This run uses the ASAP7 PDK with modified .lib files. The gates' delay, capacitance and power values were changed, so the results differ from those of the original ASAP7. The other PDK files (.lef, .gds, wire RC) are unchanged.

File: src/rtl/freq_avg_bcd_if.sv
// Bus between the frequency averager and its memory / readout neighbours.
// The master side issues start and returns memory read data; the slave side
// (the averager) drives the read address and publishes the results.
interface freq_avg_bcd_if #(
  parameter int DATA_WIDTH = 26,
  parameter int ADDR_WIDTH = 2,
  parameter int DIGITS     = 8
);
  logic                    start;
  logic [DATA_WIDTH-1:0]   data_r;
  logic [ADDR_WIDTH-1:0]   addr_r;
  logic                    busy;
  logic                    done;
  logic [DATA_WIDTH-1:0]   avg_freq;
  logic [4*DIGITS-1:0]     bcd;

  modport master (
    output start, data_r,
    input  addr_r, busy, done, avg_freq, bcd
  );

  modport slave (
    input  start, data_r,
    output addr_r, busy, done, avg_freq, bcd
  );
endinterface

File: src/rtl/freq_avg_bcd.sv
// Frequency averager: reads every entry of the frequency register file, sums
// them, divides by the entry count with a shift, then converts the mean to
// packed BCD using one double-dabble iteration per clock.
module freq_avg_bcd #(
  parameter int DATA_WIDTH = 26,
  parameter int ADDR_WIDTH = 2,
  parameter int DIGITS     = 8
) (
  input  logic               clk,
  input  logic               reset,
  freq_avg_bcd_if.slave      bus
);

  localparam int ENTRIES = 2 ** ADDR_WIDTH;
  localparam int SUM_W   = DATA_WIDTH + ADDR_WIDTH;
  localparam int BCD_W   = 4 * DIGITS;
  localparam int SR_W    = BCD_W + DATA_WIDTH;
  localparam int CNT_W   = $clog2(DATA_WIDTH + 1);

  typedef enum logic [2:0] {
    S_IDLE,
    S_WAIT,
    S_ACC,
    S_AVG,
    S_CONV,
    S_DONE
  } state_t;

  state_t                state_q, state_d;
  logic [ADDR_WIDTH-1:0] addr_q, addr_d;
  logic [SUM_W-1:0]      sum_q, sum_d;
  logic [DATA_WIDTH-1:0] avg_q, avg_d;
  logic [SR_W-1:0]       sr_q, sr_d;
  logic [CNT_W-1:0]      cnt_q, cnt_d;
  logic [DATA_WIDTH-1:0] avg_freq_q, avg_freq_d;
  logic [BCD_W-1:0]      bcd_q, bcd_d;
  logic [SR_W-1:0]       sr_adj;
  logic [SR_W-1:0]       sr_shift;

  // State and datapath registers; reset abandons any pass in flight.
  always_ff @(posedge clk) begin
    if (reset) begin
      state_q    <= S_IDLE;
      addr_q     <= '0;
      sum_q      <= '0;
      avg_q      <= '0;
      sr_q       <= '0;
      cnt_q      <= '0;
      avg_freq_q <= '0;
      bcd_q      <= '0;
    end else begin
      state_q    <= state_d;
      addr_q     <= addr_d;
      sum_q      <= sum_d;
      avg_q      <= avg_d;
      sr_q       <= sr_d;
      cnt_q      <= cnt_d;
      avg_freq_q <= avg_freq_d;
      bcd_q      <= bcd_d;
    end
  end

  // Sequencing: two cycles per entry (settle, accumulate), average, convert, publish.
  always_comb begin
    state_d    = state_q;
    addr_d     = addr_q;
    sum_d      = sum_q;
    avg_d      = avg_q;
    sr_d       = sr_q;
    cnt_d      = cnt_q;
    avg_freq_d = avg_freq_q;
    bcd_d      = bcd_q;

    sr_adj = sr_q;
    for (int i = 0; i < DIGITS; i++) begin
      if (sr_adj[DATA_WIDTH + 4*i +: 4] >= 4'd5) begin
        sr_adj[DATA_WIDTH + 4*i +: 4] = sr_adj[DATA_WIDTH + 4*i +: 4] + 4'd3;
      end
    end
    sr_shift = {sr_adj[SR_W-2:0], 1'b0};

    case (state_q)
      S_IDLE: begin
        addr_d = '0;
        if (bus.start) begin
          sum_d   = '0;
          state_d = S_WAIT;
        end
      end
      S_WAIT: begin
        state_d = S_ACC;
      end
      S_ACC: begin
        sum_d = sum_q + SUM_W'(bus.data_r);
        if (addr_q == ADDR_WIDTH'(ENTRIES - 1)) begin
          state_d = S_AVG;
        end else begin
          addr_d  = addr_q + 1'b1;
          state_d = S_WAIT;
        end
      end
      S_AVG: begin
        avg_d   = sum_q[SUM_W-1:ADDR_WIDTH];
        sr_d    = {{BCD_W{1'b0}}, sum_q[SUM_W-1:ADDR_WIDTH]};
        cnt_d   = '0;
        addr_d  = '0;
        state_d = S_CONV;
      end
      S_CONV: begin
        sr_d  = sr_shift;
        cnt_d = cnt_q + 1'b1;
        if (cnt_q == CNT_W'(DATA_WIDTH - 1)) begin
          avg_freq_d = avg_q;
          bcd_d      = sr_shift[SR_W-1 -: BCD_W];
          state_d    = S_DONE;
        end
      end
      S_DONE: begin
        state_d = S_IDLE;
      end
      default: begin
        state_d = S_IDLE;
      end
    endcase
  end

  assign bus.addr_r   = addr_q;
  assign bus.busy     = (state_q != S_IDLE) && (state_q != S_DONE);
  assign bus.done     = (state_q == S_DONE);
  assign bus.avg_freq = avg_freq_q;
  assign bus.bcd      = bcd_q;

endmodule

File: src/flat_wrapper.sv
// flat-port wrapper written by rule: the top's interface ports become plain ports
module freq_avg_bcd_flat 
#(
  parameter int DATA_WIDTH = 26,
  parameter int ADDR_WIDTH = 2,
  parameter int DIGITS     = 8
)
  (clk, reset, bus_start, bus_data_r, bus_addr_r, bus_busy, bus_done, bus_avg_freq, bus_bcd);
  freq_avg_bcd_if #(.DATA_WIDTH(DATA_WIDTH), .ADDR_WIDTH(ADDR_WIDTH), .DIGITS(DIGITS)) bus_i ();
  input  logic clk;
  input  logic reset;
  input wire logic [$bits(bus_i.start)-1:0] bus_start;
  input wire logic [$bits(bus_i.data_r)-1:0] bus_data_r;
  output wire logic [$bits(bus_i.addr_r)-1:0] bus_addr_r;
  output wire logic [$bits(bus_i.busy)-1:0] bus_busy;
  output wire logic [$bits(bus_i.done)-1:0] bus_done;
  output wire logic [$bits(bus_i.avg_freq)-1:0] bus_avg_freq;
  output wire logic [$bits(bus_i.bcd)-1:0] bus_bcd;
  assign bus_i.start = bus_start;
  assign bus_i.data_r = bus_data_r;
  assign bus_addr_r = bus_i.addr_r;
  assign bus_busy = bus_i.busy;
  assign bus_done = bus_i.done;
  assign bus_avg_freq = bus_i.avg_freq;
  assign bus_bcd = bus_i.bcd;
  freq_avg_bcd #(.DATA_WIDTH(DATA_WIDTH), .ADDR_WIDTH(ADDR_WIDTH), .DIGITS(DIGITS)) u_core (.clk(clk), .reset(reset), .bus(bus_i));
endmodule
File: config.mk
export PLATFORM = asap7
export DESIGN_NAME = freq_avg_bcd_flat
export DESIGN_NICKNAME = d
export VERILOG_FILES = /design/src/rtl/freq_avg_bcd_if.sv /design/src/rtl/freq_avg_bcd.sv /design/src/flat_wrapper.sv
export SDC_FILE = /design/constraint.sdc
export NUM_CORES = 1
export LEC_CHECK = 0
export BUFFER_PORTS_ARGS = -buffer_cell BUFx4_ASAP7_75t_R
export CELL_PAD_IN_SITES_DETAIL_PLACEMENT = 0
export CELL_PAD_IN_SITES_GLOBAL_PLACEMENT = 1
export CORE_AREA = 1 1 18.8 19
export CORNER = TC
export CTS_CLUSTER_SIZE = 40
export DETAILED_ROUTE_END_ITERATION = 16
export DIE_AREA = 0 0 19.8 20
export GPL_TIMING_DRIVEN = 0
export PLACE_DENSITY_LB_ADDON = 0.1
export SYNTH_ARGS = -nofsm -noshare
export SYNTH_HDL_FRONTEND = slang
export SYNTH_SLANG_ARGS = --single-unit
export TC_NLDM_LIB_FILES = /design/modified/asap7sc7p5t_AO_RVT_TT_nldm_211120.lib /design/modified/asap7sc7p5t_INVBUF_RVT_TT_nldm_220122.lib /design/modified/asap7sc7p5t_OA_RVT_TT_nldm_211120.lib /design/modified/asap7sc7p5t_SIMPLE_RVT_TT_nldm_211120.lib /design/modified/asap7sc7p5t_SEQ_RVT_TT_nldm_220123.lib
export TNS_END_PERCENT = 100
File: constraint.sdc
# times in ps, capacitances in fF
create_clock -name clk -period 1000 [get_ports clk]
set_clock_uncertainty 15 [all_clocks]
set_input_delay 100 -clock clk [delete_from_list [all_inputs] [get_ports clk]]
set_output_delay 100 -clock clk [all_outputs]
set_load 1 [all_outputs]
File: asap7_excerpts/config.mk
# Excerpt of asap7/config.mk
# The design's config.mk overrides what is set with ?=.
export DONT_USE_CELLS          = *x1p*_ASAP7* *xp*_ASAP7*
export DONT_USE_CELLS          += SDF* ICG*
export IO_PLACER_H             ?= M4
export IO_PLACER_V             ?= M5
export MIN_ROUTING_LAYER       ?= M2
export MIN_CLK_ROUTING_LAYER   ?= M4
export MAX_ROUTING_LAYER       ?= M7
File: asap7_excerpts/tech.lef
# Excerpt of asap7/lef/asap7_tech_1x_201209.lef
LAYER M1
  TYPE ROUTING ;
  DIRECTION VERTICAL ;
  PITCH 0.036 ;
  WIDTH 0.018 ;
END M1
LAYER M2
  TYPE ROUTING ;
  DIRECTION HORIZONTAL ;
  WIDTH 0.018 ;
  PITCH 0.045 0.036 ;
END M2
LAYER M3
  TYPE ROUTING ;
  DIRECTION VERTICAL ;
  PITCH 0.036 ;
  WIDTH 0.018 ;
END M3
LAYER M4
  TYPE ROUTING ;
  DIRECTION HORIZONTAL ;
  PITCH 0.048 ;
  WIDTH 0.024 ;
END M4
LAYER M5
  TYPE ROUTING ;
  DIRECTION VERTICAL ;
  PITCH 0.048 ;
  WIDTH 0.024 ;
END M5
LAYER M6
  TYPE ROUTING ;
  DIRECTION HORIZONTAL ;
  PITCH 0.064 ;
  WIDTH 0.032 ;
END M6
LAYER M7
  TYPE ROUTING ;
  DIRECTION VERTICAL ;
  PITCH 0.064 ;
  WIDTH 0.032 ;
  TYPE ROUTING ;
  DIRECTION VERTICAL ;
END M7
# Excerpt of asap7/lef/asap7sc7p5t_28_R_1x_220121a.lef
SITE asap7sc7p5t
  CLASS CORE ;
  SIZE 0.054 BY 0.270 ;
END asap7sc7p5t
File: asap7_excerpts/setRC.tcl
# Excerpt of asap7/setRC.tcl
# Resistance in kohm and capacitance in fF, per um of wire. Final timing uses extracted values instead.
set_layer_rc -layer M2 -resistance 4.62311E-02 -capacitance 1.84542E-01
set_layer_rc -layer M3 -resistance 3.63251E-02 -capacitance 1.53955E-01
set_layer_rc -layer M4 -resistance 2.03083E-02 -capacitance 1.89434E-01
set_layer_rc -layer M5 -resistance 1.93005E-02 -capacitance 1.71593E-01
set_layer_rc -layer M6 -resistance 1.18619E-02 -capacitance 1.76146E-01
set_layer_rc -layer M7 -resistance 1.25311E-02 -capacitance 1.47030E-01
set_wire_rc -signal -resistance 3.23151E-02 -capacitance 1.73323E-01
set_wire_rc -clock -resistance 5.13971E-02 -capacitance 1.44549E-01
File: asap7_excerpts/modified/cells.lib
/* modified .lib (not the original values) */
/* Excerpt of the modified library that the flow read. It holds, for a selection of cell families,
   the type with the most total area after synthesis (run 1). It also covers part of the worst setup
   path after layout (run 1). Delay tables are given for some arcs of that path, cut to the rows and
   columns near its slews and loads. Of an arc's conditions, only those that set its delay on the
   path are kept. Further tables are examples, with their first few index points only. All files
   have the units and conditions of the first. Other cells, attributes and tables are omitted. */
/* /design/modified/asap7sc7p5t_AO_RVT_TT_nldm_211120.lib (modified) */
library (asap7sc7p5t_AO_RVT_TT_nldm_211120) {
  delay_model : table_lookup;
  capacitive_load_unit (1,ff);
  leakage_power_unit : "1pW";
  time_unit : "1ps";
  voltage_unit : "1V";
  nom_voltage : 0.7;
  lu_table_template (delay_template_7x7_x1) {
    variable_1 : input_net_transition;
    variable_2 : total_output_net_capacitance;
  }
  cell (AO21x1_ASAP7_75t_R) {
    area : 0.08748;
    leakage_power () {
      value : 127.4;
    }
    pin (Y) {
      direction : output;
      function : "(A1 * A2) + (B)";
      max_capacitance : 46.08;
    }
    pin (A1) {
      direction : input;
      capacitance : 0.539344;
    }
    pin (A2) {
      direction : input;
      capacitance : 0.552919;
    }
    pin (B) {
      direction : input;
      capacitance : 0.553615;
    }
  }
  cell (AO32x1_ASAP7_75t_R) {
    area : 0.11664;
    pin (Y) {
      direction : output;
      function : "(A1 * A2 * A3) + (B1 * B2)";
      max_capacitance : 46.08;
      timing () {
        related_pin : "B2";
        timing_sense : positive_unate;
        timing_type : combinational;
        when : "(A1 * A2 * !A3 * B1)";
        cell_fall (delay_template_7x7_x1) {
          index_1 ("5, 10, 20");
          index_2 ("0.72, 1.44");
          values ( \
            "33.7969, 37.8943", \
            "35.5364, 39.5954", \
            "39.203, 43.2753" \
          );
        }
      }
    }
    pin (A1) {
      direction : input;
      capacitance : 0.487327;
    }
    pin (A2) {
      direction : input;
      capacitance : 0.404366;
    }
    pin (A3) {
      direction : input;
      capacitance : 0.451367;
    }
    pin (B1) {
      direction : input;
      capacitance : 0.429759;
    }
    pin (B2) {
      direction : input;
      capacitance : 0.389099;
    }
  }
}
/* /design/modified/asap7sc7p5t_INVBUF_RVT_TT_nldm_220122.lib (modified) */
library (asap7sc7p5t_INVBUF_RVT_TT_nldm_211120) {
  lu_table_template (delay_template_7x7_x1) {
    variable_1 : input_net_transition;
    variable_2 : total_output_net_capacitance;
  }
  power_lut_template (power_template_7x7_x1) {
    variable_1 : input_transition_time;
    variable_2 : total_output_net_capacitance;
  }
  cell (BUFx2_ASAP7_75t_R) {
    area : 0.0729;
    leakage_power () {
      value : 145.976;
    }
    pin (Y) {
      direction : output;
      function : "A";
      max_capacitance : 92.16;
      timing () {
        related_pin : "A";
        timing_sense : positive_unate;
        timing_type : combinational;
        cell_fall (delay_template_7x7_x1) {
          index_1 ("10, 20");
          index_2 ("1.44, 2.88");
          values ( \
            "14.7126, 16.954", \
            "17.399, 19.5779" \
          );
        }
      }
      internal_power () {
        related_pin : "A";
        rise_power (power_template_7x7_x1) {
          index_1 ("5, 10");
          index_2 ("1.44, 2.88");
          values ( \
            "0.224193, 0.234914", \
            "0.219491, 0.229322" \
          );
        }
      }
    }
    pin (A) {
      direction : input;
      capacitance : 0.395366;
    }
  }
  cell (INVx1_ASAP7_75t_R) {
    area : 0.04374;
    leakage_power () {
      value : 50.6472;
    }
    pin (Y) {
      direction : output;
      function : "!A";
      max_capacitance : 46.08;
      timing () {
        related_pin : "A";
        timing_sense : negative_unate;
        timing_type : combinational;
        cell_rise (delay_template_7x7_x1) {
          index_1 ("20, 40, 80");
          index_2 ("1.44, 2.88");
          values ( \
            "19.0857, 26.4558", \
            "25.8732, 35.2951", \
            "35.1541, 48.4259" \
          );
        }
      }
    }
    pin (A) {
      direction : input;
      capacitance : 0.582732;
    }
  }
}
/* /design/modified/asap7sc7p5t_OA_RVT_TT_nldm_211120.lib (modified) */
library (asap7sc7p5t_OA_RVT_TT_nldm_211120) {
  lu_table_template (delay_template_7x7_x1) {
    variable_1 : input_net_transition;
    variable_2 : total_output_net_capacitance;
  }
  power_lut_template (power_template_7x7_x1) {
    variable_1 : input_transition_time;
    variable_2 : total_output_net_capacitance;
  }
  cell (OA211x2_ASAP7_75t_R) {
    area : 0.11664;
    leakage_power () {
      value : 98.2365;
    }
    pin (Y) {
      direction : output;
      function : "(A1 * B * C) + (A2 * B * C)";
      max_capacitance : 92.16;
      internal_power () {
        related_pin : "C";
        when : "(!A1 * A2 * B)";
        rise_power (power_template_7x7_x1) {
          index_1 ("5, 10, 20");
          index_2 ("1.44, 2.88, 5.76");
          values ( \
            "0.24266, 0.250631, 0.260814", \
            "0.240118, 0.248268, 0.259152", \
            "0.238308, 0.245833, 0.256062" \
          );
        }
      }
    }
    pin (A1) {
      direction : input;
      capacitance : 0.414878;
    }
    pin (A2) {
      direction : input;
      capacitance : 0.439372;
    }
    pin (B) {
      direction : input;
      capacitance : 0.33474;
    }
    pin (C) {
      direction : input;
      capacitance : 0.343786;
    }
  }
  cell (OA21x2_ASAP7_75t_R) {
    area : 0.10206;
    pin (Y) {
      direction : output;
      function : "(A1 * B) + (A2 * B)";
      max_capacitance : 92.16;
      timing () {
        related_pin : "A1";
        timing_sense : positive_unate;
        timing_type : combinational;
        cell_fall (delay_template_7x7_x1) {
          index_1 ("5, 10, 20, 40");
          index_2 ("1.44, 2.88, 5.76");
          values ( \
            "27.9151, 31.9944, 38.7054", \
            "29.3867, 33.4545, 40.1756", \
            "32.3393, 36.4023, 43.1275", \
            "37.7194, 41.8107, 48.5838" \
          );
        }
      }
    }
    pin (A1) {
      direction : input;
      capacitance : 0.471481;
    }
    pin (A2) {
      direction : input;
      capacitance : 0.497157;
    }
    pin (B) {
      direction : input;
      capacitance : 0.486756;
    }
  }
}
/* /design/modified/asap7sc7p5t_SIMPLE_RVT_TT_nldm_211120.lib (modified) */
library (asap7sc7p5t_SIMPLE_RVT_TT_nldm_211120) {
  lu_table_template (delay_template_7x7_x1) {
    variable_1 : input_net_transition;
    variable_2 : total_output_net_capacitance;
  }
  cell (AND2x2_ASAP7_75t_R) {
    area : 0.08748;
    leakage_power () {
      value : 182.739;
    }
    pin (Y) {
      direction : output;
      function : "(A * B)";
      max_capacitance : 92.16;
      timing () {
        related_pin : "A";
        timing_sense : positive_unate;
        timing_type : combinational;
        cell_rise (delay_template_7x7_x1) {
          index_1 ("20, 40");
          index_2 ("1.44, 2.88");
          values ( \
            "28.0427, 32.4", \
            "32.6804, 37.1106" \
          );
        }
      }
    }
    pin (A) {
      direction : input;
      capacitance : 0.362494;
    }
    pin (B) {
      direction : input;
      capacitance : 0.394741;
    }
  }
  cell (MAJx2_ASAP7_75t_R) {
    area : 0.13122;
    leakage_power () {
      value : 131.749;
    }
    pin (Y) {
      direction : output;
      function : "(A * B) + (A * C) + (B * C)";
      max_capacitance : 92.16;
      timing () {
        related_pin : "C";
        timing_sense : positive_unate;
        timing_type : combinational;
        when : "(!A * B)";
        cell_fall (delay_template_7x7_x1) {
          index_1 ("5, 10");
          index_2 ("1.44, 2.88, 5.76");
          values ( \
            "24.9344, 28.2017, 33.5879", \
            "26.4292, 29.7005, 35.0859" \
          );
        }
      }
    }
    pin (A) {
      direction : input;
      capacitance : 0.484071;
    }
    pin (B) {
      direction : input;
      capacitance : 0.913445;
    }
    pin (C) {
      direction : input;
      capacitance : 0.776798;
    }
  }
  cell (NAND2x1_ASAP7_75t_R) {
    area : 0.08748;
    leakage_power () {
      value : 60.2154;
    }
    pin (Y) {
      direction : output;
      function : "(!A) + (!B)";
      max_capacitance : 46.08;
      timing () {
        related_pin : "A";
        timing_sense : negative_unate;
        timing_type : combinational;
        cell_rise (delay_template_7x7_x1) {
          index_1 ("5, 10, 20");
          index_2 ("0.72, 1.44");
          values ( \
            "10.5846, 13.6081", \
            "12.3343, 15.4571", \
            "16.0657, 19.1296" \
          );
        }
      }
    }
    pin (A) {
      direction : input;
      capacitance : 0.960478;
    }
    pin (B) {
      direction : input;
      capacitance : 0.960621;
    }
  }
  cell (NOR2x1_ASAP7_75t_R) {
    area : 0.08748;
    leakage_power () {
      value : 54.1614;
    }
    pin (Y) {
      direction : output;
      function : "(!A * !B)";
      max_capacitance : 46.08;
      timing () {
        related_pin : "A";
        timing_sense : negative_unate;
        timing_type : combinational;
        cell_rise (delay_template_7x7_x1) {
          index_1 ("5, 10");
          index_2 ("0.72, 1.44");
          values ( \
            "12.06, 15.7057", \
            "14.0138, 17.6883" \
          );
        }
      }
    }
    pin (A) {
      direction : input;
      capacitance : 0.881197;
    }
    pin (B) {
      direction : input;
      capacitance : 0.895118;
    }
  }
  cell (OR3x1_ASAP7_75t_R) {
    area : 0.08748;
    leakage_power () {
      value : 71.1263;
    }
    pin (Y) {
      direction : output;
      function : "(A) + (B) + (C)";
      max_capacitance : 46.08;
      timing () {
        related_pin : "A";
        timing_sense : positive_unate;
        timing_type : combinational;
        cell_rise (delay_template_7x7_x1) {
          index_1 ("5, 10");
          index_2 ("0.72, 1.44, 2.88");
          values ( \
            "13.9699, 17.1832, 23.2897", \
            "15.7294, 18.9366, 25.0528" \
          );
        }
      }
    }
    pin (A) {
      direction : input;
      capacitance : 0.567849;
    }
    pin (B) {
      direction : input;
      capacitance : 0.53094;
    }
    pin (C) {
      direction : input;
      capacitance : 0.531214;
    }
  }
  cell (XNOR2x2_ASAP7_75t_R) {
    area : 0.16038;
    leakage_power () {
      value : 163.211;
    }
    pin (Y) {
      direction : output;
      function : "(A * B) + (!A * !B)";
      max_capacitance : 92.16;
      timing () {
        related_pin : "B";
        timing_sense : negative_unate;
        timing_type : combinational;
        when : "!A";
        cell_fall (delay_template_7x7_x1) {
          index_1 ("10, 20, 40, 80");
          index_2 ("1.44, 2.88");
          values ( \
            "38.106, 41.98", \
            "40.9149, 44.8148", \
            "45.1131, 49.0079", \
            "51.1365, 55.0031" \
          );
        }
      }
    }
    pin (A) {
      direction : input;
      capacitance : 0.962928;
    }
    pin (B) {
      direction : input;
      capacitance : 0.930945;
    }
  }
}
/* /design/modified/asap7sc7p5t_SEQ_RVT_TT_nldm_220123.lib (modified) */
library (asap7sc7p5t_SEQ_RVT_TT_nldm_220123) {
  lu_table_template (delay_template_7x7) {
    variable_1 : input_net_transition;
    variable_2 : total_output_net_capacitance;
  }
  power_lut_template (passive_power_template_7x1) {
    variable_1 : input_transition_time;
  }
  cell (DFFHQNx1_ASAP7_75t_R) {
    area : 0.2916;
    leakage_power () {
      value : 209.061;
    }
    pin (QN) {
      direction : output;
      function : "IQN";
      max_capacitance : 46.08;
      timing () {
        related_pin : "CLK";
        timing_sense : non_unate;
        timing_type : rising_edge;
        cell_fall (delay_template_7x7) {
          index_1 ("5, 10, 20");
          index_2 ("1.44, 2.88");
          values ( \
            "50.6291, 58.9449", \
            "52.3665, 60.6831", \
            "55.6394, 63.9543" \
          );
        }
      }
    }
    pin (CLK) {
      direction : input;
      capacitance : 0.43201;
      internal_power () {
        when : "(!D * !QN)";
        fall_power (passive_power_template_7x1) {
          index_1 ("5, 10, 20");
          values ( \
            "0.648436, 0.644558, 0.637892" \
          );
        }
      }
    }
    pin (D) {
      direction : input;
      capacitance : 0.508528;
    }
    ff (IQN,IQNN) {
      clocked_on : "CLK";
      next_state : "!D";
    }
  }
}
# results with the modified .lib
Cells and area after synthesis (run 1), for the excerpt's cell types
{ "synth_cell_usage": {"columns": ["lib_cell", "n", "area_um2"], "rows": [
  ["DFFHQNx1", 180, 52.488],
  ["BUFx2", 199, 14.507],
  ["OA211x2", 94, 10.964],
  ["NAND2x1", 122, 10.673],
  ["OA21x2", 79, 8.063],
  ["INVx1", 165, 7.217],
  ["XNOR2x2", 45, 7.217],
  ["AND2x2", 75, 6.561],
  ["NOR2x1", 55, 4.811],
  ["AO21x1", 51, 4.461],
  ["OR3x1", 36, 3.149],
  ["MAJx2", 12, 1.575],
  ["AO32x1", 6, 0.700],
  ["other types (28)", 223, 29.510],
  ["total", 1342, 161.896]
]} }

Slew, load and delay along the final worst setup path (run 1)
With extracted wires. A load is pins plus wire; the timer also models wire resistance, so a delay can differ from the table's value at that load.
{ "layout_path_start": {"path_kind": "register -> register", "launch_clk_at_ps": 55.2} }
{ "layout_path_arcs": {"columns": ["lib_cell", "arc", "edges", "input_wire_delay_ps", "in_slew_ps", "output_load_fF", "cell_delay_ps", "t_out_ps"], "rows": [
  ["DFFHQNx1", "CLK -> QN", "rise -> fall", 0.0, 12.4, 1.79, 55.1, 110.3],
  ["INVx1", "A -> Y", "fall -> rise", 0.1, 27.9, 1.52, 22.2, 132.6],
  ["AND2x2", "A -> Y", "rise -> rise", 0.1, 25.6, 1.27, 28.8, 161.4],
  ["FAx1", "CI -> CON", "rise -> fall", 0.1, 13.5, 1.94, 22.2, 183.7],
  ["MAJx2", "B -> Y", "fall -> fall", 0.1, 35.6, 1.00, 33.8, 217.5],
  ["MAJx2", "C -> Y", "fall -> fall", 0.1, 10.0, 1.47, 26.5, 244.1],
  ["OA21x2", "A1 -> Y", "fall -> fall", 0.1, 11.4, 3.82, 35.9, 280.1],
  ["OA221x2", "B1 -> Y", "fall -> fall", 0.5, 23.3, 5.27, 52.0, 332.6],
  ["OA21x2", "A1 -> Y", "fall -> fall", 1.7, 33.4, 4.63, 43.4, 377.7],
  ["OAI21x1", "A2 -> Y", "fall -> rise", 1.4, 28.2, 1.17, 20.7, 399.8],
  ["XNOR2x2", "B -> Y", "rise -> fall", 0.1, 26.4, 0.49, 39.7, 439.6],
  ["AO32x1", "B2 -> Y", "fall -> fall", 0.1, 9.5, 0.54, 34.3, 474.0],
  ["BUFx2", "A -> Y", "fall -> fall", 0.0, 12.4, 0.57, 14.0, 488.0]
]} }
{ "layout_path_end": {"t_arrival_ps": 488.0, "required_time_ps": 1036.0, "setup_slack_ps": 548.0} }

# results with the modified .lib
==> results of run 1 <==
metal layers:
metal  global-route usage, %  routed length (µm)
M2                      25.9                1450
M3                      18.6                1460
M4                      2.02                 247
M5                      2.00                  55
M6                         0                   0
M7                         0                   0
worst reg2reg max path: cells and delay by family, from the launching register on:
family	cells	stage delay, ps
flip-flops	1	55
AO/OA/AOI/OAI	5	190
XOR/XNOR	1	40
AND/OR/NAND/NOR	1	29
adder cells (fa/ha/maj)	3	83
buffers and inverters	2	36
sequential cells by signal, summed over array words and instances (netlist names):
signal,flops
u_core.bus.bcd,32
u_core.bus.addr_r,2
u_core.sr_q,58
u_core.cnt_q,5
u_core.sum_q,28
u_core.avg_q,26
u_core.bus.avg_freq,26
u_core.state_q,3
power by group:
part           total (W)  internal, W  switching, W
clock           0.000213     0.000134     0.0000788
sequential      0.000247     0.000246   0.000000895
combinational  0.0000526    0.0000270     0.0000254
total           0.000513     0.000407      0.000105
final cells by class:
| class | instances | area (µm²) |
|---|---|---|
| Timing Repair Buffer | 79 | 8.06 |
| Inverter | 168 | 7.41 |
| Fill cell | 1728 | 136 |
| Sequential cell | 180 | 52.5 |
| Multi-Input combinational cell | 792 | 87.2 |
| Buffer | 202 | 14.8 |
| Clock buffer | 22 | 4.75 |
| Tap cell | 132 | 3.85 |
| Clock inverter | 10 | 1.57 |
cells by family (layout without fill, tap and decap cells):
kind of cell	Yosys count	count (layout)	share of synthesized area [%]
xor gates and xnor gates	48	48	4.76
buffers and inverters	370	481	13.7
AOI/OAI and AO/OA	361	361	27.0
DFF	180	180	32.4
and+or+nand+nor	370	370	21.0
adders and majority gates	13	13	1.10
path summary, 6_finish.rpt:
path                   start          endpoint  slack (ps)  cells past startpoint
max          u_core.sum_q[0]  u_core.sum_q[22]         548                     12
min          u_core.cnt_q[4]   u_core.cnt_q[4]          58                      2
max reg2reg  u_core.sum_q[0]  u_core.sum_q[22]         548                     12
min reg2reg  u_core.cnt_q[4]   u_core.cnt_q[4]          58                      2
metrics by stage:
stage	std cells	cell area, µm²	total power [W]	util, %	hold WS, ps
global route	1585	180	0.000522	56.9	59.1
floorplan	1342	162	0.000296	-	52.4
finish	1585	180	0.000513	56.9	57.8
detailed placement	1553	174	0.000306	54.9	55.4
global placement	1553	174	0.000306	54.9	55.6
CTS	1585	180	0.000515	56.9	56.9
Yosys cell counts, types with 2 or more instances:
cell type	instances	area, µm²
BUFx2	199	14.5
DFFHQNx1	180	52.5
INVx1	165	7.22
NAND2x1	122	10.7
OA211x2	94	11.0
OA21x2	79	8.06
AND2x2	75	6.56
NOR2x1	55	4.81
AO21x1	51	4.46
XNOR2x2	45	7.22
OAI22x1	38	5.54
OR3x1	36	3.15
AND3x1	34	2.97
OA22x2	26	3.79
AOI211x1	18	3.15
OR2x2	13	1.14
MAJx2	12	1.57
NAND3x1	12	1.92
AOI21x1	11	1.28
AO22x1	10	1.31
OAI21x1	10	1.17
AND4x1	8	0.816
NOR3x1	7	1.12
AO32x1	6	0.700
AO221x1	5	0.729
OR4x1	5	0.510
AO31x2	4	0.933
OA31x2	3	0.656
XOR2x2	3	0.481
AO21x2	2	0.204
BUFx3	2	0.175
INVx2	2	0.117
OR5x1	2	0.233
==> impl_metrics.env, run 1 <==
export IMPL_outcome="finished, final reports clean"
export IMPL_ys_seq_area_share_pct=32.4
export IMPL_gp_congestion=0.567
export IMPL_drc=0
export IMPL_ys_warn_count=1
export IMPL_netlist_instances=1342
export IMPL_final_cell_mix="199 x BUFx2, 180 x DFFHQNx1, 165 x INVx1"
export IMPL_routed_wl_um=3220
export IMPL_cts_root_buf="BUFx4"
export IMPL_syn_num_nets=1372
export IMPL_hold_violations=0
export IMPL_yosysUniqueCellTypes=41
export IMPL_layout_commonest_cell="BUFx2"
export IMPL_synth_async_reset_ratio_pct=0
export IMPL_slowest_stage="DFFHQNx1"
export IMPL_htreeDepth=4
export IMPL_grt_setup_unrepaired="false"
export IMPL_critical_path_top_delay_family="compound AO/OA/AOI/OAI gates"
export IMPL_numCtsBuffers=17
export IMPL_die_w_um=19.8
export IMPL_wl_per_cell_um=2.03
export IMPL_criticalPathCategory="reg2reg"
export IMPL_areaGrowthSynthToFinish_pct=11.3
export IMPL_gr_usage_all_layers_pct=9.92
export IMPL_clkSinkCount=180
export IMPL_worstMarginPinSlew_ps=79.4
export IMPL_clk_pin_slew_ps=13
export IMPL_clock_path_buffers=2
export IMPL_portBuffers=79
export IMPL_fmaxAchievable_mhz=2210
export IMPL_core_rowCount=66
export IMPL_drtAntennaViolNets=0
export IMPL_ir_worst_vdd_mv=1.22
export IMPL_grt_pass1_vias=9950
export IMPL_synth_flop_cell="DFFHQNx1"
export IMPL_crit_path_start_kind="flip-flop"
export IMPL_cts_hold_buffers=0
export IMPL_path_buf_inv=2
export IMPL_worstSkewPairLatency_ps=56
export IMPL_tritoncts="done"
export IMPL_slew_headroom_pct=75.2
export IMPL_synth_seq_cells=180
export IMPL_die_area_um2=396
export IMPL_dp_hpwl_um=2500
export IMPL_initial_core_util_pct=51.1
export IMPL_cp_required_ps=1036
export IMPL_vias_per_cell=7.16
export IMPL_dpl_worst_slack_ps=515
export IMPL_fin_crit_sh_pct=45.2
export IMPL_postCtsSetupRepairBufs=0
export IMPL_setup_viol=0
export IMPL_io_pins=91
export IMPL_final_nets=1470
export IMPL_cap_violations=0
export IMPL_setup_tns_ps=0
export IMPL_core_area_um2=317
export IMPL_pwr_density_cell_nw_per_um2=2850
export IMPL_hp_class="reg2reg"
export IMPL_layout_drive_gt1_share_pct=46.5
export IMPL_drt_iter0_markers=161
export IMPL_die_h_um=20
export IMPL_grt_pass1_wl_um=5040
export IMPL_cts_resized=0
export IMPL_crit_path_max_fanout=5
export IMPL_setup_slack_ps=548
export IMPL_worstSetupEndpointType="flip-flop"
export IMPL_synth_area_um2=162
export IMPL_first_pass_iters=3
export IMPL_via_count=11300
export IMPL_period_minus_slack_ps=452
export IMPL_path_cells="INVx1, AND2x2, FAx1, MAJx2, MAJx2, OA21x2, OA221x2, OA21x2, OAI21x1, XNOR2x2, AO32x1, BUFx2"
export IMPL_p_leak_nw=170
export IMPL_finalMaxSlewViolations=0
export IMPL_postSynthAreaPerCell_um2=0.121
export IMPL_slowest_delay_ps=55
export IMPL_grt_max_degree=17
export IMPL_grt_overflow=0
export IMPL_diodes=0
export IMPL_worstPathArrival_ps=488
No activity file was read; power rests on OpenSTA's default activity.
==> run 2: changes to the inputs <==
--- a/config.mk
+++ b/config.mk
@@ -8,11 +8,11 @@
 export BUFFER_PORTS_ARGS = -buffer_cell BUFx4_ASAP7_75t_R
 export CELL_PAD_IN_SITES_DETAIL_PLACEMENT = 0
 export CELL_PAD_IN_SITES_GLOBAL_PLACEMENT = 1
-export CORE_AREA = 1 1 18.8 19
+export CORE_AREA = 1 1 19.5 19.7
 export CORNER = TC
 export CTS_CLUSTER_SIZE = 40
 export DETAILED_ROUTE_END_ITERATION = 16
-export DIE_AREA = 0 0 19.8 20
+export DIE_AREA = 0 0 20.5 20.7
 export GPL_TIMING_DRIVEN = 0
 export PLACE_DENSITY_LB_ADDON = 0.1
 export SYNTH_ARGS = -nofsm -noshare
==> constraint.sdc (replaced) <==
# times in ps, capacitances in fF
create_clock -name clk -period 445 [get_ports clk]
set_clock_uncertainty 15 [all_clocks]
set_input_delay 44.5 -clock clk [delete_from_list [all_inputs] [get_ports clk]]
set_output_delay 44.5 -clock clk [all_outputs]
set_load 1 [all_outputs]
# results with the modified .lib
==> run 2 against run 1 <==
  * Worst setup slack got worse by 540 ps
  * Register-to-register slack got worse by 540 ps
  * Power rose by 120%
  * Count of clock-buffer cells in the layout fell by 3
  * Global-route usage down 0.40 points
  * Cell count up 0.44%
  * Hold slack got worse by 42 ps
  * Maximum frequency grew 3.3%
  * Critical path depth unchanged
  * Flip-flop and latch count is the same
  * Critical endpoint unchanged
==> impl_metrics.env, run 2 (synthesis gave the netlist of run 1 again) <==
export IMPL_outcome="finished, final reports clean"
export IMPL_diodes=0
export IMPL_crit_path_start_kind="flip-flop"
export IMPL_layout_commonest_cell="BUFx2"
export IMPL_crit_path_max_fanout=5
export IMPL_stdcell_area_um2=180
export IMPL_p_leak_nw=169
export IMPL_gr_usage_all_layers_pct=9.52
export IMPL_grt_setup_unrepaired="true"
export IMPL_grt_pass1_vias=10000
export IMPL_power_w=0.00111
export IMPL_die_h_um=20.7
export IMPL_drtAntennaViolNets=0
export IMPL_drt_iter0_markers=182
export IMPL_final_cell_mix="199 x BUFx2, 179 x DFFHQNx1, 164 x INVx1"
export IMPL_gp_congestion=0.565
export IMPL_pwr_density_cell_nw_per_um2=6170
export IMPL_portBuffers=79
export IMPL_clk_pin_slew_ps=12
export IMPL_criticalPathCategory="reg2reg"
export IMPL_ir_worst_vdd_mv=2.70
export IMPL_first_pass_iters=4
export IMPL_worstMarginPinSlew_ps=74.5
export IMPL_largest_register="u_core.sr_q"
export IMPL_hold_violations=0
export IMPL_grt_overflow=0
export IMPL_fin_crit_sh_pct=98.3
export IMPL_fmaxAchievable_mhz=2290
export IMPL_via_count=11100
export IMPL_die_area_um2=424
export IMPL_clkSinkCount=180
export IMPL_setup_tns_ps=0
export IMPL_cts_root_buf="BUFx4"
export IMPL_fillers=1877
export IMPL_hp_class="in2reg"
export IMPL_initial_core_util_pct=47.7
export IMPL_period_minus_slack_ps=438
export IMPL_die_w_um=20.5
export IMPL_slew_headroom_pct=76.7
export IMPL_post_dp_cell_area_um2=174
export IMPL_routed_wl_um=3300
export IMPL_cts_hold_buffers=0
export IMPL_layout_drive_gt1_share_pct=46.7
export IMPL_multi_input_area_um2=87.2
export IMPL_finalMaxSlewViolations=0
export IMPL_regArea_um2=52.5
export IMPL_worstSetupEndpointType="flip-flop"
export IMPL_htreeDepth=4
export IMPL_grt_pass1_wl_um=5120
export IMPL_wl_per_cell_um=2.07
export IMPL_areaGrowthSynthToFinish_pct=11.2
export IMPL_cap_violations=0
export IMPL_worstSkewPairLatency_ps=56
export IMPL_core_rowCount=68
export IMPL_grt_max_degree=18
export IMPL_final_nets=1473
export IMPL_core_area_um2=339
export IMPL_dp_hpwl_um=2550
export IMPL_cp_required_ps=482
export IMPL_clock_path_buffers=2
export IMPL_vias_per_cell=7.00
export IMPL_drc=0
export IMPL_setup_viol=0
export IMPL_largest_reg_flops=58
export IMPL_numCtsBuffers=17
export IMPL_io_pins=91
export IMPL_tritoncts="done"
export IMPL_worstPathArrival_ps=474
run 2: path summary, 6_finish.rpt:
check             startpoint                to  slack, ps  cells past startpoint
max reg2reg  u_core.sum_q[0]  u_core.sum_q[22]          7                     12
min           bus_data_r[21]  u_core.sum_q[21]         16                      3
min reg2reg  u_core.cnt_q[4]   u_core.cnt_q[4]         57                      2
max          u_core.sum_q[0]  u_core.sum_q[22]          7                     12
run 2: where the power goes:
group	internal, W	total, W	switching, W	leakage, nW
Combinational	0.0000611	0.000119	0.0000574	126
Sequential	0.000553	0.000555	0.00000201	35.9
Clock	0.000251	0.000438	0.000187	7.81
Total	0.000865	0.00111	0.000247	169
run 2: metrics by stage:
step | hold WS, ps | setup WS (ps) | utilization (%) | std cells
2_1_floorplan | 52.4 | 23.5 | - | 1342
3_3_place_gp | 55.8 | -6.00 | 51.3 | 1557
3_5_place_dp | 56.5 | -6.46 | 51.3 | 1557
4_1_cts | 13.2 | 0.177 | 53.1 | 1591
5_1_grt | 12.5 | -1.85 | 53.1 | 1592
6_report | 16.0 | 7.46 | 53.1 | 1592
run 2: cell type report:
type / instances / area share, %
Buffer: 202 / 8.21
Clock buffer: 19 / 2.11
Clock inverter: 13 / 1.13
Inverter: 168 / 4.12
Multi-Input combinational cell: 792 / 48.4
Sequential cell: 180 / 29.2
Tap cell: 136 / 2.20
Timing Repair Buffer: 82 / 4.62
run 2: repair_timing:
item / CTS / global route
hold endpoints to repair: 0 / 0
pin swaps: 1 / 3
endpoints found under the setup margin: 3 / 6
setup buffers: 2 / 1
gates resized for setup: 0 / 2
run 2: worst max-delay path: stages, from the launching register on:
cell      delay (ps)
DFFHQNx1          57
INVx2             17
AND2x2            28
FAx1              22
MAJx2             33
MAJx2             27
OA21x2            36
OA221x2           45
OA21x2            41
OAI21x1           21
XNOR2x2           40
AO32x1            34
BUFx2             14
run 2: metal layers:
layer | vias to the layer above | GRT usage [%] | wire length (µm)
M2 | 6096 | 24.9 | 1540
M6 | 0 | 0 | 0
M3 | 395 | 17.7 | 1490
M4 | 67 | 2.14 | 212
M7 | - | 0 | 0
M1 | 4584 | - | -
M5 | 0 | 1.86 | 59
==> run 3: changes to the inputs <==
--- a/config.mk
+++ b/config.mk
@@ -8,11 +8,12 @@
 export BUFFER_PORTS_ARGS = -buffer_cell BUFx4_ASAP7_75t_R
 export CELL_PAD_IN_SITES_DETAIL_PLACEMENT = 0
 export CELL_PAD_IN_SITES_GLOBAL_PLACEMENT = 1
-export CORE_AREA = 1 1 19.5 19.7
+export CORE_AREA = 1 1 19.3 19.5
 export CORNER = TC
+export CTS_BUF_LIST = BUFx4_ASAP7_75t_R BUFx8_ASAP7_75t_R
 export CTS_CLUSTER_SIZE = 40
 export DETAILED_ROUTE_END_ITERATION = 16
-export DIE_AREA = 0 0 20.5 20.7
+export DIE_AREA = 0 0 20.3 20.5
 export GPL_TIMING_DRIVEN = 0
 export PLACE_DENSITY_LB_ADDON = 0.1
 export SYNTH_ARGS = -nofsm -noshare
# results with the modified .lib
==> run 3 against run 2 <==
  * Clock power shrank 13%
  * Largest cell class unchanged
  * Highest routed layer unchanged
  * Hold slack gained 4.1 ps
  * Maximum frequency grew 0.33%
  * Die area shrank 1.9%
==> impl_metrics.env, run 3 (synthesis gave the netlist of run 1 again) <==
export IMPL_drtAntennaViolNets=0
export IMPL_diodes=0
export IMPL_pwr_density_cell_nw_per_um2=5860
export IMPL_slew_headroom_pct=75.6
export IMPL_grt_use_m2_pct=24.8
export IMPL_first_pass_iters=4
export IMPL_via_count=11200
export IMPL_fin_crit_sh_pct=98.0
export IMPL_post_dp_cell_area_um2=174
export IMPL_clk_pin_slew_ps=13
export IMPL_stdcell_area_um2=179
export IMPL_setup_slack_ps=8.90
export IMPL_outcome="finished, final reports clean"
export IMPL_p_leak_nw=168
export IMPL_gr_usage_m3_pct=18.6
export IMPL_hold_violations=0
export IMPL_layout_commonest_cell="BUFx2"
export IMPL_setup_viol=0
export IMPL_gp_congestion=0.564
export IMPL_rr_startpoint="u_core.sum_q[5]"
export IMPL_fmaxAchievable_mhz=2290
export IMPL_largest_reg_flops=58
export IMPL_top_usage_layer="M2"
export IMPL_drc=0
export IMPL_tritoncts="done"
export IMPL_crit_path_max_fanout=5
export IMPL_ff2ff_path_depth=9
export IMPL_grt_pass1_vias=10100
export IMPL_die_area_um2=416
export IMPL_clkSinkCount=180
export IMPL_fillers=1826
export IMPL_crit_path_start_kind="flip-flop"
export IMPL_dpl_worst_slack_ps=-4.44
export IMPL_period_minus_slack_ps=436
export IMPL_dp_hpwl_um=2540
export IMPL_cap_violations=0
export IMPL_hold_ws_ps=20.1
export IMPL_drt_iter0_markers=191
export IMPL_initial_core_util_pct=48.3
export IMPL_m4_usage_pct=2.04
export IMPL_core_area_um2=335
export IMPL_slowest_stage="DFFHQNx2"
export IMPL_worstSkewPairLatency_ps=54
export IMPL_worstPathArrival_ps=460
export IMPL_cts_root_buf="BUFx4"
export IMPL_path_cells="INVx3, OA211x2, AO221x1, AO21x2, AO21x2, OA211x2, OA21x2, OR5x1, NAND3x1"
export IMPL_holdPathEnd="u_core.sum_q[21]"
export IMPL_hold_path_cell_count=3
export IMPL_slowest_delay_ps=72
export IMPL_numCtsBuffers=17
export IMPL_grt_max_degree=18
export IMPL_hp_start="bus_data_r[21]"
export IMPL_worstMarginPinSlew_ps=78.1
export IMPL_final_cells=1592
export IMPL_criticalPathCategory="reg2reg"
export IMPL_grt_setup_unrepaired="false"
export IMPL_finalMaxSlewViolations=0
export IMPL_die_w_um=20.3
export IMPL_worstSetupEndpointType="flip-flop"
export IMPL_vias_per_cell=7.06
export IMPL_post_route_util_pct=53.6
export IMPL_cts_hold_buffers=0
export IMPL_portBuffers=79
export IMPL_htreeDepth=4
export IMPL_io_pins=91
export IMPL_die_h_um=20.5
export IMPL_areaGrowthSynthToFinish_pct=10.8
export IMPL_ir_worst_vdd_mv=1.92
export IMPL_placed_cells=1557
export IMPL_rrSetupSlack_ps=9
export IMPL_grt_pass1_wl_um=5120
export IMPL_core_rowCount=68
export IMPL_gr_usage_all_layers_pct=9.73
export IMPL_grt_overflow=0
export IMPL_final_cell_mix="199 x BUFx2, 178 x DFFHQNx1, 164 x INVx1"
export IMPL_clock_path_buffers=2
export IMPL_largest_register="u_core.sr_q"
export IMPL_wl_per_cell_um=2.06
export IMPL_final_nets=1473
export IMPL_hp_class="in2reg"
export IMPL_r2r_end="u_core.sum_q[19]"
export IMPL_layout_drive_gt1_share_pct=46.8
export IMPL_routed_wl_um=3270
export IMPL_cp_required_ps=469
==> run 3: power by group <==
| group | switching [W] | internal [W] |
|---|---|---|
| Sequential | 0.00000200 | 0.000551 |
| Combinational | 0.0000575 | 0.0000611 |
| Clock | 0.000179 | 0.000201 |
==> run 3: final cells by class <==
type	count	area [µm²]	share of cell area, %
clock inverter	13	2.04	1.14
sequential	180	52.5	29.3
buffer	202	14.8	8.24
clock buffer	19	3.18	1.77
multi-input combinational	792	87.2	48.6
timing repair buffer	82	8.33	4.64
tap	136	3.97	2.21
inverter	168	7.42	4.14
==> run 3: per-stage QoR <==
step	setup TNS (ps)	power, W
after global routing	0	0.00108
after floorplan	0	0.000666
final	0	0.00105
after detailed placement	-7.63	0.000688
after CTS	0	0.00106
after global placement	-3.93	0.000688
==> run 3: how the worst max path moves through the flow <==
stage / slack [ps] / cells past startpoint / end / startpoint
after detailed placement: -4 / 12 / u_core.sum_q[22] / u_core.sum_q[0]
after CTS: 2 / 12 / u_core.sum_q[22] / u_core.sum_q[0]
final: 9 / 9 / u_core.sum_q[19] / u_core.sum_q[5]
after floorplan: 24 / 12 / u_core.sum_q[22] / u_core.sum_q[0]
after global routing: 0.2 / 9 / u_core.sum_q[19] / u_core.sum_q[5]
after global placement: -3 / 12 / u_core.sum_q[22] / u_core.sum_q[0]
==> run 3: per-layer routing <==
metal | share of wire (%) | up-vias | wire length (µm)
M3 | 46 | 444 | 1500
M6 | 0 | 0 | 0
M2 | 46 | 6157 | 1510
M7 | 0 | - | 0
M4 | 6.3 | 62 | 207
M5 | 1.7 | 0 | 55
M1 | - | 4584 | -
==> run 3: critical path, delay by kind of cell (launching register included) <==
kind	cells	cell delay [ps]
AO/OA/AOI/OAI	6	246
flip-flops	1	72
AND/OR/NAND/NOR	2	71
buffers and inverters	1	16
==> run 3: timing repair <==
action | CTS | global route
gates resized for setup | 0 | 3
endpoints found under the setup margin | 2 | 8
setup buffers | 2 | 1
pin swaps | 1 | 1
